## src/rtl/pll_sup_pkg.sv

```systemverilog
// Shared types for the PLL lock supervisor.
// Holds the FSM state set and the status counter widths.
package pll_sup_pkg;

  localparam int RETRY_W = 4;
  localparam int LOSS_W  = 8;

  typedef enum logic [2:0] {
    ST_PD,
    ST_WAIT_LOCK,
    ST_STABILIZE,
    ST_RUN,
    ST_FAIL
  } state_e;

  function automatic logic [LOSS_W-1:0] sat_inc(
    input logic [LOSS_W-1:0] v
  );
    return (&v) ? v : v + LOSS_W'(1);
  endfunction

endpackage

```

## src/rtl/sync_2ff.sv

```systemverilog
// Two-flop synchronizer for a single asynchronous level.
// Both flops clear on the synchronous active-low reset.
module sync_2ff (
  input  logic clk,
  input  logic rst_n,
  input  logic d,
  output logic q
);

  logic meta;

  always_ff @(posedge clk) begin
    if (!rst_n) begin
      meta <= 1'b0;
      q    <= 1'b0;
    end else begin
      meta <= d;
      q    <= meta;
    end
  end

endmodule

```

## src/rtl/pll_lock_supervisor.sv

```systemverilog
// PLL bring-up supervisor: powerdown pulse, lock qualification,
// timeout retries, lock-loss filtering and fabric reset control.
module pll_lock_supervisor
  import pll_sup_pkg::*;
#(
  parameter int LOCK_TIMEOUT  = 65536,
  parameter int STABLE_CYCLES = 1024,
  parameter int PD_CYCLES     = 64,
  parameter int MAX_RETRIES   = 7,
  parameter int LOSS_FILTER   = 4
) (
  input  logic               CLK,
  input  logic               RESET_N,
  input  logic               PLL_LOCK,
  input  logic               RETRY_REQ,
  output logic               PLL_POWERDOWN_N,
  output logic               FABRIC_RESET_N,
  output logic               LOCKED,
  output logic               FAIL,
  output logic [RETRY_W-1:0] RETRY_CNT,
  output logic [LOSS_W-1:0]  LOSS_CNT
);

  localparam int TW = $clog2(LOCK_TIMEOUT + 1);
  localparam int SW = $clog2(STABLE_CYCLES + 1);
  localparam int PW = $clog2(PD_CYCLES + 1);
  localparam int LW = $clog2(LOSS_FILTER + 1);

  localparam logic [TW-1:0] TO_LAST = TW'(LOCK_TIMEOUT - 1);
  localparam logic [SW-1:0] ST_LAST = SW'(STABLE_CYCLES - 1);
  localparam logic [PW-1:0] PD_LAST = PW'(PD_CYCLES - 1);
  localparam logic [LW-1:0] LF_LAST = LW'(LOSS_FILTER - 1);
  localparam logic [RETRY_W-1:0] RETRY_MAX = RETRY_W'(MAX_RETRIES);

  state_e state, state_nxt;

  logic [TW-1:0] to_cnt, to_nxt;
  logic [SW-1:0] st_cnt, st_nxt;
  logic [PW-1:0] pd_cnt, pd_nxt;
  logic [LW-1:0] lf_cnt, lf_nxt;

  logic [RETRY_W-1:0] retry_nxt;
  logic [LOSS_W-1:0]  loss_nxt;

  logic lock_s;
  logic searching;
  logic timeout;

  sync_2ff u_sync (
    .clk   (CLK),
    .rst_n (RESET_N),
    .d     (PLL_LOCK),
    .q     (lock_s)
  );

  assign searching = (state == ST_WAIT_LOCK) ||
                     (state == ST_STABILIZE);
  assign timeout   = searching && (to_cnt == TO_LAST);

  always_comb begin
    state_nxt = state;
    to_nxt    = to_cnt;
    st_nxt    = st_cnt;
    pd_nxt    = pd_cnt;
    lf_nxt    = lf_cnt;
    retry_nxt = RETRY_CNT;
    loss_nxt  = LOSS_CNT;

    if (RETRY_REQ) begin
      state_nxt = ST_PD;
      pd_nxt    = '0;
      retry_nxt = '0;
    end else if (timeout) begin
      // timeout beats a same-cycle STABILIZE completion
      if (RETRY_CNT == RETRY_MAX) begin
        state_nxt = ST_FAIL;
      end else begin
        state_nxt = ST_PD;
        pd_nxt    = '0;
        retry_nxt = RETRY_CNT + RETRY_W'(1);
      end
    end else begin
      unique case (state)
        ST_PD: begin
          if (pd_cnt == PD_LAST) begin
            state_nxt = ST_WAIT_LOCK;
            to_nxt    = '0;
            pd_nxt    = '0;
          end else begin
            pd_nxt = pd_cnt + PW'(1);
          end
        end
        ST_WAIT_LOCK: begin
          to_nxt = to_cnt + TW'(1);
          if (lock_s) begin
            state_nxt = ST_STABILIZE;
            st_nxt    = '0;
          end
        end
        ST_STABILIZE: begin
          to_nxt = to_cnt + TW'(1);
          if (!lock_s) begin
            state_nxt = ST_WAIT_LOCK;
            st_nxt    = '0;
          end else if (st_cnt == ST_LAST) begin
            state_nxt = ST_RUN;
            retry_nxt = '0;
            lf_nxt    = '0;
          end else begin
            st_nxt = st_cnt + SW'(1);
          end
        end
        ST_RUN: begin
          if (lock_s) begin
            lf_nxt = '0;
          end else if (lf_cnt == LF_LAST) begin
            state_nxt = ST_PD;
            pd_nxt    = '0;
            lf_nxt    = '0;
            loss_nxt  = sat_inc(LOSS_CNT);
          end else begin
            lf_nxt = lf_cnt + LW'(1);
          end
        end
        ST_FAIL: begin
        end
        default: begin
          state_nxt = ST_PD;
          pd_nxt    = '0;
        end
      endcase
    end
  end

  // outputs are registered decodes of the next state
  always_ff @(posedge CLK) begin
    if (!RESET_N) begin
      state           <= ST_PD;
      to_cnt          <= '0;
      st_cnt          <= '0;
      pd_cnt          <= '0;
      lf_cnt          <= '0;
      RETRY_CNT       <= '0;
      LOSS_CNT        <= '0;
      PLL_POWERDOWN_N <= 1'b0;
      FABRIC_RESET_N  <= 1'b0;
      LOCKED          <= 1'b0;
      FAIL            <= 1'b0;
    end else begin
      state           <= state_nxt;
      to_cnt          <= to_nxt;
      st_cnt          <= st_nxt;
      pd_cnt          <= pd_nxt;
      lf_cnt          <= lf_nxt;
      RETRY_CNT       <= retry_nxt;
      LOSS_CNT        <= loss_nxt;
      PLL_POWERDOWN_N <= (state_nxt == ST_WAIT_LOCK) ||
                         (state_nxt == ST_STABILIZE) ||
                         (state_nxt == ST_RUN);
      FABRIC_RESET_N  <= (state_nxt == ST_RUN);
      LOCKED          <= (state_nxt == ST_RUN);
      FAIL            <= (state_nxt == ST_FAIL);
    end
  end

endmodule

```

## config.mk

```make
export PLATFORM = asap7
export DESIGN_NAME = pll_lock_supervisor
export DESIGN_NICKNAME = d
export VERILOG_FILES = /design/src/rtl/pll_sup_pkg.sv /design/src/rtl/sync_2ff.sv /design/src/rtl/pll_lock_supervisor.sv
export SDC_FILE = /design/constraint.sdc
export NUM_CORES = 1
export LEC_CHECK = 0
export ABC_AREA = 0
export BUFFER_PORTS_ARGS = -buffer_cell BUFx2_ASAP7_75t_R
export CORE_UTILIZATION = 45
export CORNER = WC
export DETAILED_ROUTE_END_ITERATION = 10
export HOLD_SLACK_MARGIN = 12.0
export PLACE_DENSITY = 0.61
export SYNTH_ARGS = -nofsm -noshare
export SYNTH_HDL_FRONTEND = slang
export SYNTH_SLANG_ARGS = --single-unit
```

## constraint.sdc

```tcl
# times in ps, capacitances in fF
create_clock -name CLK -period 660 [get_ports CLK]
set_input_delay 132 -clock CLK [delete_from_list [all_inputs] [get_ports CLK]]
set_output_delay 132 -clock CLK [all_outputs]
set_load 0.5 [all_outputs]
```

==> results of run 1 <==
-- worst register-to-register path: stages, from the launching register on --
cell and delay [ps]:
DFFHQNx1_ASAP7_75t_R 110, OR5x1_ASAP7_75t_R 117, OR3x1_ASAP7_75t_R 96, OA33x2_ASAP7_75t_R 117, NAND2x1_ASAP7_75t_R 47, OA211x2_ASAP7_75t_R 46
-- final timing paths --
check                endpoint  slack, ps  depth (start not counted)
setup / recovery   st_cnt[10]        106                          5
hold / removal    u_sync.meta         59                          2
setup reg to reg   st_cnt[10]        106                          5
hold reg to reg      u_sync.q         72                          1
-- cells in the mapped netlist --
| master | n | area share [%] |
|---|---|---|
| DFFHQNx1_ASAP7_75t_R | 57 | 33 |
| INVx1_ASAP7_75t_R | 57 | 4.9 |
| OR3x1_ASAP7_75t_R | 25 | 4.3 |
| AO21x1_ASAP7_75t_R | 24 | 4.2 |
| BUFx2_ASAP7_75t_R | 22 | 3.2 |
| OA211x2_ASAP7_75t_R | 22 | 5.1 |
| NOR2x1_ASAP7_75t_R | 21 | 3.6 |
| OA21x2_ASAP7_75t_R | 21 | 4.2 |
| AND2x2_ASAP7_75t_R | 20 | 3.5 |
| NAND2x1_ASAP7_75t_R | 20 | 3.5 |
| AND3x1_ASAP7_75t_R | 18 | 3.1 |
| AOI21x1_ASAP7_75t_R | 12 | 2.8 |
| NOR3x1_ASAP7_75t_R | 10 | 3.2 |
| OR4x1_ASAP7_75t_R | 9 | 1.8 |
| OR5x1_ASAP7_75t_R | 8 | 1.8 |
| AND4x1_ASAP7_75t_R | 7 | 1.4 |
| AO221x1_ASAP7_75t_R | 7 | 2.0 |
| OR2x2_ASAP7_75t_R | 7 | 1.2 |
| BUFx3_ASAP7_75t_R | 6 | 1.0 |
| AND5x1_ASAP7_75t_R | 5 | 1.2 |
| AO32x1_ASAP7_75t_R | 5 | 1.2 |
| OAI21x1_ASAP7_75t_R | 4 | 0.92 |
| AND4x2_ASAP7_75t_R | 3 | 0.69 |
| BUFx6f_ASAP7_75t_R | 3 | 0.86 |
| NAND3x1_ASAP7_75t_R | 3 | 0.95 |
| OA222x2_ASAP7_75t_R | 3 | 1.0 |
| OA31x2_ASAP7_75t_R | 3 | 1.3 |
| AO211x2_ASAP7_75t_R | 2 | 0.92 |
| AO31x2_ASAP7_75t_R | 2 | 0.92 |
| XNOR2x2_ASAP7_75t_R | 2 | 0.63 |
| AND2x4_ASAP7_75t_R | 1 | 0.29 |
| AO33x2_ASAP7_75t_R | 1 | 0.29 |
| AOI22x1_ASAP7_75t_R | 1 | 0.29 |
| OA22x2_ASAP7_75t_R | 1 | 0.29 |
| OA33x2_ASAP7_75t_R | 1 | 0.29 |
| XOR2x2_ASAP7_75t_R | 1 | 0.32 |
-- report_power, final --
part,internal [mW],leakage [nW],switching (mW)
registers,0.0801,143,0.000403
clock network,0.0210,18.6,0.0293
logic,0.00132,515,0.00294
-- area by class of cell --
cell class,instances,area share (%)
multi-input cells,269,54.4
flip-flops and latches,57,31.3
inverters,57,4.70
well taps,76,4.17
repair buffers,22,3.02
clock buffers,13,2.11
clock inverters,2,0.275
-- stage by stage --
| step | instance area (um2) | hold WS, ps |
|---|---|---|
| 6_report | 53.1 | 58.8 |
| 5_1_grt | 53.1 | 46.7 |
| 4_1_cts | 53.1 | 55.5 |
| 3_5_place_dp | 51.8 | 72.8 |
| 3_3_place_gp | 51.8 | 71.8 |
| 2_1_floorplan | 50.6 | 71.7 |
-- logic make-up (layout without fill, tap and decap cells) --
kind of cell | count (synthesis) | in the layout | share of synthesized area, %
AND/OR/NAND/NOR | 157 | 157 | 30.5
AO/OA/AOI/OAI | 109 | 109 | 25.7
buffers and inverters | 88 | 94 | 10.0
flip-flops | 57 | 57 | 32.9
XOR/XNOR | 3 | 3 | 0.951
-- flip-flops by register name, summed over array words and instances, names as in the netlist --
name	cells
FAIL	1
RETRY_CNT	4
to_cnt	17
u_sync.meta	1
state	2
PLL_POWERDOWN_N	1
LOSS_CNT	8
st_cnt	11
LOCKED	1
u_sync.q	1
pd_cnt	7
lf_cnt	3
-- routing by layer --
layer / routed length [um] / track usage [%] / vias up
M1: - / - / 1472
M2: 397 / 17.0 / 2007
M3: 452 / 13.8 / 175
M4: 73 / 3.30 / 23
M5: 15 / 1.76 / 0
M6: 0 / 0 / 0
M7: 0 / 0 / -
==> reports/qor.yml, run 1 <==
timing:
  actual_transition_at_the_worst_max_transition_pin_ps: 169
  max_freq_mhz: 1810
  timing.clock.skew_ps: 9.89
  drv_slew: 0
  final_setup_tns_ps: 0
  final-hold-violation-count: 0
  setup-violations-final: 0
  final_critical_path_setup_slack_ps: 106
  post-route-period-util_pct: 83.9
  worst_slew_margin_rel_pct: 47.1
  final_period_minus_worst_setup_slack_ps: 554
  rsz_0062_raised_after_global_routing: "no"
critical_path:
  largest_stage_delay_on_the_critical_path_ps: 117
  worst_setup_path_end_kind: "flop"
  worstPathMaxFanout: 15
  critical_path_required_ps: 734
  crit_path_top_delay_cell: "OR5x1_ASAP7_75t_R"
  cp_cell_sequence: "OR5x1 -> OR3x1 -> OA33x2 -> NAND2x1 -> OA211x2"
  count_of_buffer_and_inverter_cells_on_the_critical_path: 0
  setup.worst_path.class: "reg -> reg"
  critPathTopFamily: "simple AND/OR/NAND/NOR gates"
  worst_setup_path_startpoint: "to_cnt[5]"
  critical_path.startpoint_type: "flop"
  worst_reg2reg_startpoint: "to_cnt[5]"
  worstPathArrival_ps: 628
layout:
  final_layout_size_suffix_gt1_share_pct: 30.2
  n_fill_cell: 558
  finalCoreUtilization_pct: 49.1
  layout.cells.most_common_list: "57 x DFFHQNx1_ASAP7_75t_R, 57 x INVx1_ASAP7_75t_R, 33 x BUFx2_ASAP7_75t_R, 25 x OR3x1_ASAP7_75t_R, 24 x AO21x1_ASAP7_75t_R"
  ff_latch_area_um2: 16.6
  layout.cells.non_filler: 496
  multi_input_comb_area_um2: 28.9
  synthToLayoutAreaGrowth_pct: 4.99
  diodes: 0
  layout.nets: 420
die:
  floorplan.die.height_um: 12.6
  num_io_pins: 20
  floorplan.die_area_um2: 159
  rows: 38
  die_w_um: 12.6
  core_area_um2: 108
  starting_density_pct: 46.8
logic_synthesis:
  synth_nets: 418
  synth_sequential_area_ratio_pct: 32.9
  yosysUniqueCellTypes: 36
  average_instance_area_after_synthesis_um2: 0.122
  synthesis.area_um2: 50.6
  synthCells: 414
  yosys_warnings: 1
  yosys_register_bits: 57
clock_tree:
  tritoncts: "done"
  ctsHoldBuffers: 0
  clk_slew_on_worst_s_h_paths_ps: 45
  postCtsSetupRepairBufs: 0
  h-tree-depth: 3
  clockBufferDepth: 2
  cts-resized-gates: 0
  cts-buffers-inserted: 9
  clock_root_buffer: "BUFx2_ASAP7_75t_R"
  clock-sinks: 57
  worstSkewPairLatency_ps: 97
run_status:
  outcome: "complete, no violations"
grt:
  grt_pass1_wl_um: 1520
  first_global_vias: 3255
  grtUsageTotal_pct: 7.31
  grt_start_max_net_pins: 18
  grt_overflow: 0
power:
  vdd_drop_max_mv: 1.02
  pwr_density_cell_nw_per_um2: 2560
  power_leakage_nw: 677
  finalPower_mw: 0.136
placement:
  gp_congestion: 0.539
  post-dp-hpwl_um: 672
  cell_count_post_placement: 481
  port_buffers: 19
  dpl_worst_slack_ps: 115
flow_run:
  maxCapViolCount: 0
route:
  route.detailed.vias_per_inst: 7.41
  drc: 0
  wl_um: 938
  detail_route.first_pass.iterations: 4
  via_count: 3677
  drtIter0Drc: 103
  antenna_violating_nets_post_route: 0
  drt-wirelength-per-cell_um: 1.89
worst_hold_path:
  timing.hold.worst.start: "PLL_LOCK"
  min-delay-path-class: "in -> reg"
Power figures use the tool's default switching activity.
==> run 2: changes to the inputs <==
--- a/config.mk
+++ b/config.mk
@@ -11,7 +11,7 @@
 export CORNER = WC
 export DETAILED_ROUTE_END_ITERATION = 10
 export HOLD_SLACK_MARGIN = 12.0
-export PLACE_DENSITY = 0.61
+export PLACE_DENSITY = 0.63
 export SYNTH_ARGS = -nofsm -noshare
 export SYNTH_HDL_FRONTEND = slang
 export SYNTH_SLANG_ARGS = --single-unit
==> constraint.sdc (replaced) <==
# times in ps, capacitances in fF
create_clock -name CLK -period 480 [get_ports CLK]
set_input_delay 96 -clock CLK [delete_from_list [all_inputs] [get_ports CLK]]
set_output_delay 96 -clock CLK [all_outputs]
set_load 0.5 [all_outputs]
==> run 2 against run 1 <==
Clock skew rose by 0.51 ps. Clock-buffer cell count rose by 2. Register-to-register slack got worse by 88 ps. Critical path depth rose by 1. Non-clock buffer count rose by 44. Hold slack got worse by 9.8 ps. Via count rose by 3.7%. Cell area rose by 7.1%. Die area did not move.
==> reports/qor.yml, run 2 (synthesized netlist as in run 1, its figures left out) <==
run_status:
  outcome: "complete, no violations"
route:
  routed_wire_length_on_m4_um: 59
  wirelength_m2_um: 397
  detail_route.first_pass.iterations: 4
  antenna_violating_nets_post_route: 0
  drtIter0Drc: 96
  wl_um: 971
  route.detailed.vias_per_inst: 7.06
  via_count: 3813
  route.m3.wl_um: 496
  drc: 0
  drt-wirelength-per-cell_um: 1.80
power:
  pwr_density_cell_nw_per_um2: 3580
  power_spent_charging_and_discharging_nets_mw: 0.0437
  finalPower_mw: 0.203
  cell_internal_pwr_mw: 0.159
  power.share.switching_pct: 21.5
  power_leakage_nw: 763
  comb_power_share_pct: 3.7
  pwr-share-seq_pct: 54.4
  power.clock.fraction_pct: 42.0
  vdd_drop_max_mv: 1.91
die:
  rows: 38
  floorplan.die_area_um2: 159
  floorplan.die.height_um: 12.6
  core_area_um2: 108
  num_io_pins: 20
  starting_density_pct: 46.8
  die_w_um: 12.6
critical_path:
  regToRegSetupSlack_ps: 18
  largest_stage_delay_on_the_critical_path_ps: 95
  cp_cell_sequence: "OR5x1 -> BUFx6f -> OR4x1 -> OA22x2 -> OR3x1 -> OA211x2"
  worstPathMaxFanout: 7
  count_of_buffer_and_inverter_cells_on_the_critical_path: 1
  worst_setup_path_startpoint: "st_cnt[3]"
  critPathTopFamily: "simple AND/OR/NAND/NOR gates"
  critical_path_required_ps: 570
  setup.worst_path.class: "reg -> reg"
  worstPathArrival_ps: 552
  reg2regPathDepth: 6
  critical_path.reg2reg.endpoint: "lf_cnt[1]"
  worst_reg2reg_startpoint: "st_cnt[3]"
  critical_path.startpoint_type: "flop"
  worst_setup_path_end_kind: "flop"
  crit_path_top_delay_cell: "DFFHQNx1_ASAP7_75t_R"
timing:
  final-hold-violation-count: 0
  actual_transition_at_the_worst_max_transition_pin_ps: 112
  final_critical_path_setup_slack_ps: 18.0
  timing.clock.skew_ps: 10.4
  rsz_0062_raised_after_global_routing: "no"
  max_freq_mhz: 2160
  setup-violations-final: 0
  drv_slew: 0
  post-route-period-util_pct: 96.3
  final_period_minus_worst_setup_slack_ps: 462
  worst_slew_margin_rel_pct: 65.1
grt:
  grt_start_max_net_pins: 30
  grt_pass1_wl_um: 1610
  grt_overflow: 0
  first_global_vias: 3596
  grtUsageTotal_pct: 7.73
placement:
  port_buffers: 19
  gp_congestion: 0.554
  post-dp-hpwl_um: 730
  dpl_worst_slack_ps: 26.9
layout:
  registers.top_by_ff_count: "to_cnt"
  largestRegisters: "to_cnt: 17 flops, st_cnt: 11 flops, LOSS_CNT: 8 flops"
  diodes: 0
  largest_register_ffs: 17
  finalCoreUtilization_pct: 52.7
  final_common_cell: "BUFx2_ASAP7_75t_R"
  final_layout_size_suffix_gt1_share_pct: 36.9
  synthToLayoutAreaGrowth_pct: 12.5
  layout.cells.most_common_list: "71 x BUFx2_ASAP7_75t_R, 57 x DFFHQNx1_ASAP7_75t_R, 57 x INVx1_ASAP7_75t_R, 25 x OR3x1_ASAP7_75t_R, 24 x AO21x1_ASAP7_75t_R"
  layout.nets: 464
worst_hold_path:
  timing.hold.worst_path_depth: 3
  min-delay-path-class: "in -> reg"
  timing.hold.worst.start: "PLL_LOCK"
  min_delay_worst_endpoint: "u_sync.meta"
clock_tree:
  clock-sinks: 57
  clock_root_buffer: "BUFx2_ASAP7_75t_R"
  tritoncts: "done"
  clk_slew_on_worst_s_h_paths_ps: 47
  clockBufferDepth: 2
  h-tree-depth: 3
  cts-resized-gates: 0
  cts-buffers-inserted: 9
  worstSkewPairLatency_ps: 96
flow_run:
  maxCapViolCount: 0
-- run 2: power by group through the flow --
stage | Sequential, mW | Clock [mW] | Combinational (mW)
2_1_floorplan | 0.115 | 0 | 0.00558
3_3_place_gp | 0.115 | 0 | 0.00735
3_5_place_dp | 0.115 | 0 | 0.00738
4_1_cts | 0.111 | 0.0873 | 0.00739
5_1_grt | 0.111 | 0.0911 | 0.00788
6_report | 0.111 | 0.0854 | 0.00749
-- run 2: layout make-up --
class | count | area, um2
fillers | 604 | 51.1
multi-input cells | 269 | 28.9
flip-flops and latches | 57 | 16.6
repair buffers | 66 | 5.00
inverters | 57 | 2.49
well taps | 76 | 2.22
clock buffers | 15 | 1.66
-- run 2: layer usage --
layer  up-vias  GRT usage [%]  part of all wire (%)
M2        2071           16.6                    41
M1        1560              -                     -
M4          28           2.93                   6.1
M3         154           16.1                    51
M7           -              0                     0
M5           0           1.96                   1.9
M6           0              0                     0
-- run 2: stage by stage --
step / area [um2] / setup TNS, ps / hold slack (ps) / cells
2_1_floorplan: 50.6 / -0.706 / 71.7 / 414
3_3_place_gp: 55.2 / 0 / 72.3 / 524
3_5_place_dp: 55.2 / 0 / 72.5 / 524
4_1_cts: 56.8 / 0 / 16.3 / 539
5_1_grt: 56.9 / 0 / 35.2 / 540
6_report: 56.9 / 0 / 49.0 / 540
-- run 2: worst min-delay path: stages --
cell and delay, ps:
BUFx2_ASAP7_75t_R 23, BUFx2_ASAP7_75t_R 26, AND2x2_ASAP7_75t_R 27
-- run 2: what timing repair did --
| action | 4_1_cts | 5_1_grt |
|---|---|---|
| setup buffers | 0 | 0 |
| hold buffers | 0 | 1 |
| hold endpoints to repair | 0 | 1 |
-- run 2: worst max path at each step --
| stage | slack, ps | cells past startpoint | endpoint |
|---|---|---|---|
| 2_1_floorplan | -0.4 | 8 | st_cnt[6] |
| 3_3_place_gp | 32 | 6 | LOCKED |
| 3_5_place_dp | 27 | 6 | LOCKED |
| 4_1_cts | 19 | 6 | lf_cnt[1] |
| 5_1_grt | 10 | 6 | LOCKED |
| 6_report | 18 | 6 | lf_cnt[1] |
==> run 3: changes to the inputs <==
--- a/config.mk
+++ b/config.mk
@@ -7,11 +7,11 @@
 export LEC_CHECK = 0
 export ABC_AREA = 0
 export BUFFER_PORTS_ARGS = -buffer_cell BUFx2_ASAP7_75t_R
-export CORE_UTILIZATION = 45
+export CORE_UTILIZATION = 55
 export CORNER = WC
 export DETAILED_ROUTE_END_ITERATION = 10
 export HOLD_SLACK_MARGIN = 12.0
-export PLACE_DENSITY = 0.63
+export PLACE_DENSITY = 0.75
 export SYNTH_ARGS = -nofsm -noshare
 export SYNTH_HDL_FRONTEND = slang
 export SYNTH_SLANG_ARGS = --single-unit
==> run 3 against run 2 <==
Critical path depth unchanged. Flip-flop and latch count unchanged. Clock skew increased by 0.63 ps. Setup slack got worse by 14 ps. Largest power group unchanged. Combinational power decreased by 5.1%. Largest cell class unchanged.
==> reports/qor.yml, run 3 (synthesized netlist as in run 1, its figures left out) <==
critical_path:
  worst_setup_path_startpoint: "to_cnt[7]"
  setup.worst_path.class: "reg -> reg"
  worst_reg2reg_startpoint: "to_cnt[7]"
  reg2regPathDepth: 6
  critical_path_required_ps: 569
  worstPathMaxFanout: 6
  critical_path.reg2reg.endpoint: "LOCKED"
  regToRegSetupSlack_ps: 4
  critical_path.startpoint_type: "flop"
  worst_setup_path_end_kind: "flop"
  worstPathArrival_ps: 565
grt:
  grt_start_max_net_pins: 30
  first_global_vias: 3575
  grt_pass1_wl_um: 1580
  grt_overflow: 0
  grtUsageTotal_pct: 8.86
clock_tree:
  tritoncts: "done"
  worstSkewPairLatency_ps: 96
  ctsHoldBuffers: 0
  cts-buffers-inserted: 9
  cts-resized-gates: 0
  h-tree-depth: 3
  clock-sinks: 57
  clockBufferDepth: 2
  clock_root_buffer: "BUFx2_ASAP7_75t_R"
  postCtsSetupRepairBufs: 0
  clk_slew_on_worst_s_h_paths_ps: 50
run_status:
  outcome: "complete, no violations"
power:
  vdd_drop_max_mv: 1.10
  finalPower_mw: 0.191
  pwr_density_cell_nw_per_um2: 3400
  power_leakage_nw: 746
placement:
  gp_congestion: 0.559
  post-dp-hpwl_um: 701
  post_dp_cell_area_um2: 54.5
  cell_count_post_placement: 513
  port_buffers: 19
worst_hold_path:
  timing.hold.worst_path_depth: 2
  min-delay-path-class: "in -> reg"
  min_delay_worst_endpoint: "u_sync.meta"
  timing.hold.worst.start: "PLL_LOCK"
timing:
  setup-violations-final: 0
  drv_slew: 0
  worst_slew_margin_rel_pct: 48.0
  timing.clock.skew_ps: 11.0
  actual_transition_at_the_worst_max_transition_pin_ps: 166
  final_period_minus_worst_setup_slack_ps: 476
  worst_hold_slack_ps: 27.5
  final-hold-violation-count: 0
  post-route-period-util_pct: 99.2
  rsz_0062_raised_after_global_routing: "yes"
  max_freq_mhz: 2100
layout:
  finalCoreUtilization_pct: 62.1
  ff_latch_area_um2: 16.6
  largestRegisters: "to_cnt: 17 flops, st_cnt: 11 flops, LOSS_CNT: 8 flops"
  n_fill_cell: 491
  final_layout_size_suffix_gt1_share_pct: 36.4
  largest_register_ffs: 17
  layout.nets: 458
  multi_input_comb_area_um2: 29.0
  diodes: 0
  layout.cells.most_common_list: "64 x BUFx2_ASAP7_75t_R, 57 x DFFHQNx1_ASAP7_75t_R, 57 x INVx1_ASAP7_75t_R, 25 x OR3x1_ASAP7_75t_R, 24 x AO21x1_ASAP7_75t_R"
  layout.cells.non_filler: 529
  registers.top_by_ff_count: "to_cnt"
  final_common_cell: "BUFx2_ASAP7_75t_R"
  synthToLayoutAreaGrowth_pct: 10.9
  finalInstanceArea_um2: 56.1
route:
  wl_um: 956
  route.detailed.vias_per_inst: 7.36
  drtIter0Drc: 102
  drt-wirelength-per-cell_um: 1.81
  via_count: 3895
  antenna_violating_nets_post_route: 0
  detail_route.first_pass.iterations: 4
  drc: 0
flow_run:
  maxCapViolCount: 0
die:
  core_area_um2: 90.3
  floorplan.die.height_um: 11.6
  rows: 35
  die_w_um: 11.6
  num_io_pins: 20
  floorplan.die_area_um2: 134
  starting_density_pct: 56.0
[run 3: cell types whose count changed in the layout (fill, tap and decap cells not counted)]
cell                delta
BUFx4f_ASAP7_75t_R     +1
BUFx10_ASAP7_75t_R     -3
NOR3x2_ASAP7_75t_R     +1
INVx3_ASAP7_75t_R      +4
BUFx3_ASAP7_75t_R      +1
NOR3x1_ASAP7_75t_R     -1
BUFx6f_ASAP7_75t_R     -1
BUFx2_ASAP7_75t_R      -7
[run 3: worst max path at each step]
| stage | endpoint | slack [ps] | depth (start not counted) |
|---|---|---|---|
| floorplan | st_cnt[6] | -0.4 | 8 |
| global placement | LOCKED | 21 | 6 |
| detailed placement | LOCKED | 18 | 6 |
| CTS | LOCKED | 5 | 6 |
| global route | LOCKED | -5 | 6 |
| finish | LOCKED | 4 | 6 |
[run 3: through the flow]
stage,setup slack (ps),setup TNS (ps)
floorplan,-0.353,-0.706
global placement,20.8,0
detailed placement,17.6,0
CTS,5.17,0
global route,-5.26,-8.33
finish,3.80,0
[run 3: area by class of cell]
cell class / instances / area share [%]
repair buffers: 60 / 8.03
clock buffers: 12 / 1.95
flip-flops and latches: 57 / 29.6
clock inverters: 4 / 0.520
well taps: 70 / 3.64
multi-input cells: 269 / 51.8
inverters: 57 / 4.45
[run 3: routing by layer]
metal	routed length, um	track usage, %
M6	0	0
M5	18	2.40
M2	395	20.8
M3	464	17.6
M7	0	0
M4	78	2.26
[run 3: worst max-delay path, cell delays in order, from the launching register on]
cell and delay [ps]:
DFFHQNx1_ASAP7_75t_R 103, OR5x1_ASAP7_75t_R 83, BUFx3_ASAP7_75t_R 45, OR4x1_ASAP7_75t_R 64, OR4x1_ASAP7_75t_R 74, AND3x1_ASAP7_75t_R 40, OA211x2_ASAP7_75t_R 61
[run 3: where the power goes]
part | internal [mW] | switching (mW) | total [mW]
clock network | 0.0302 | 0.0431 | 0.0733
logic | 0.00216 | 0.00436 | 0.00711
registers | 0.110 | 0.000223 | 0.110
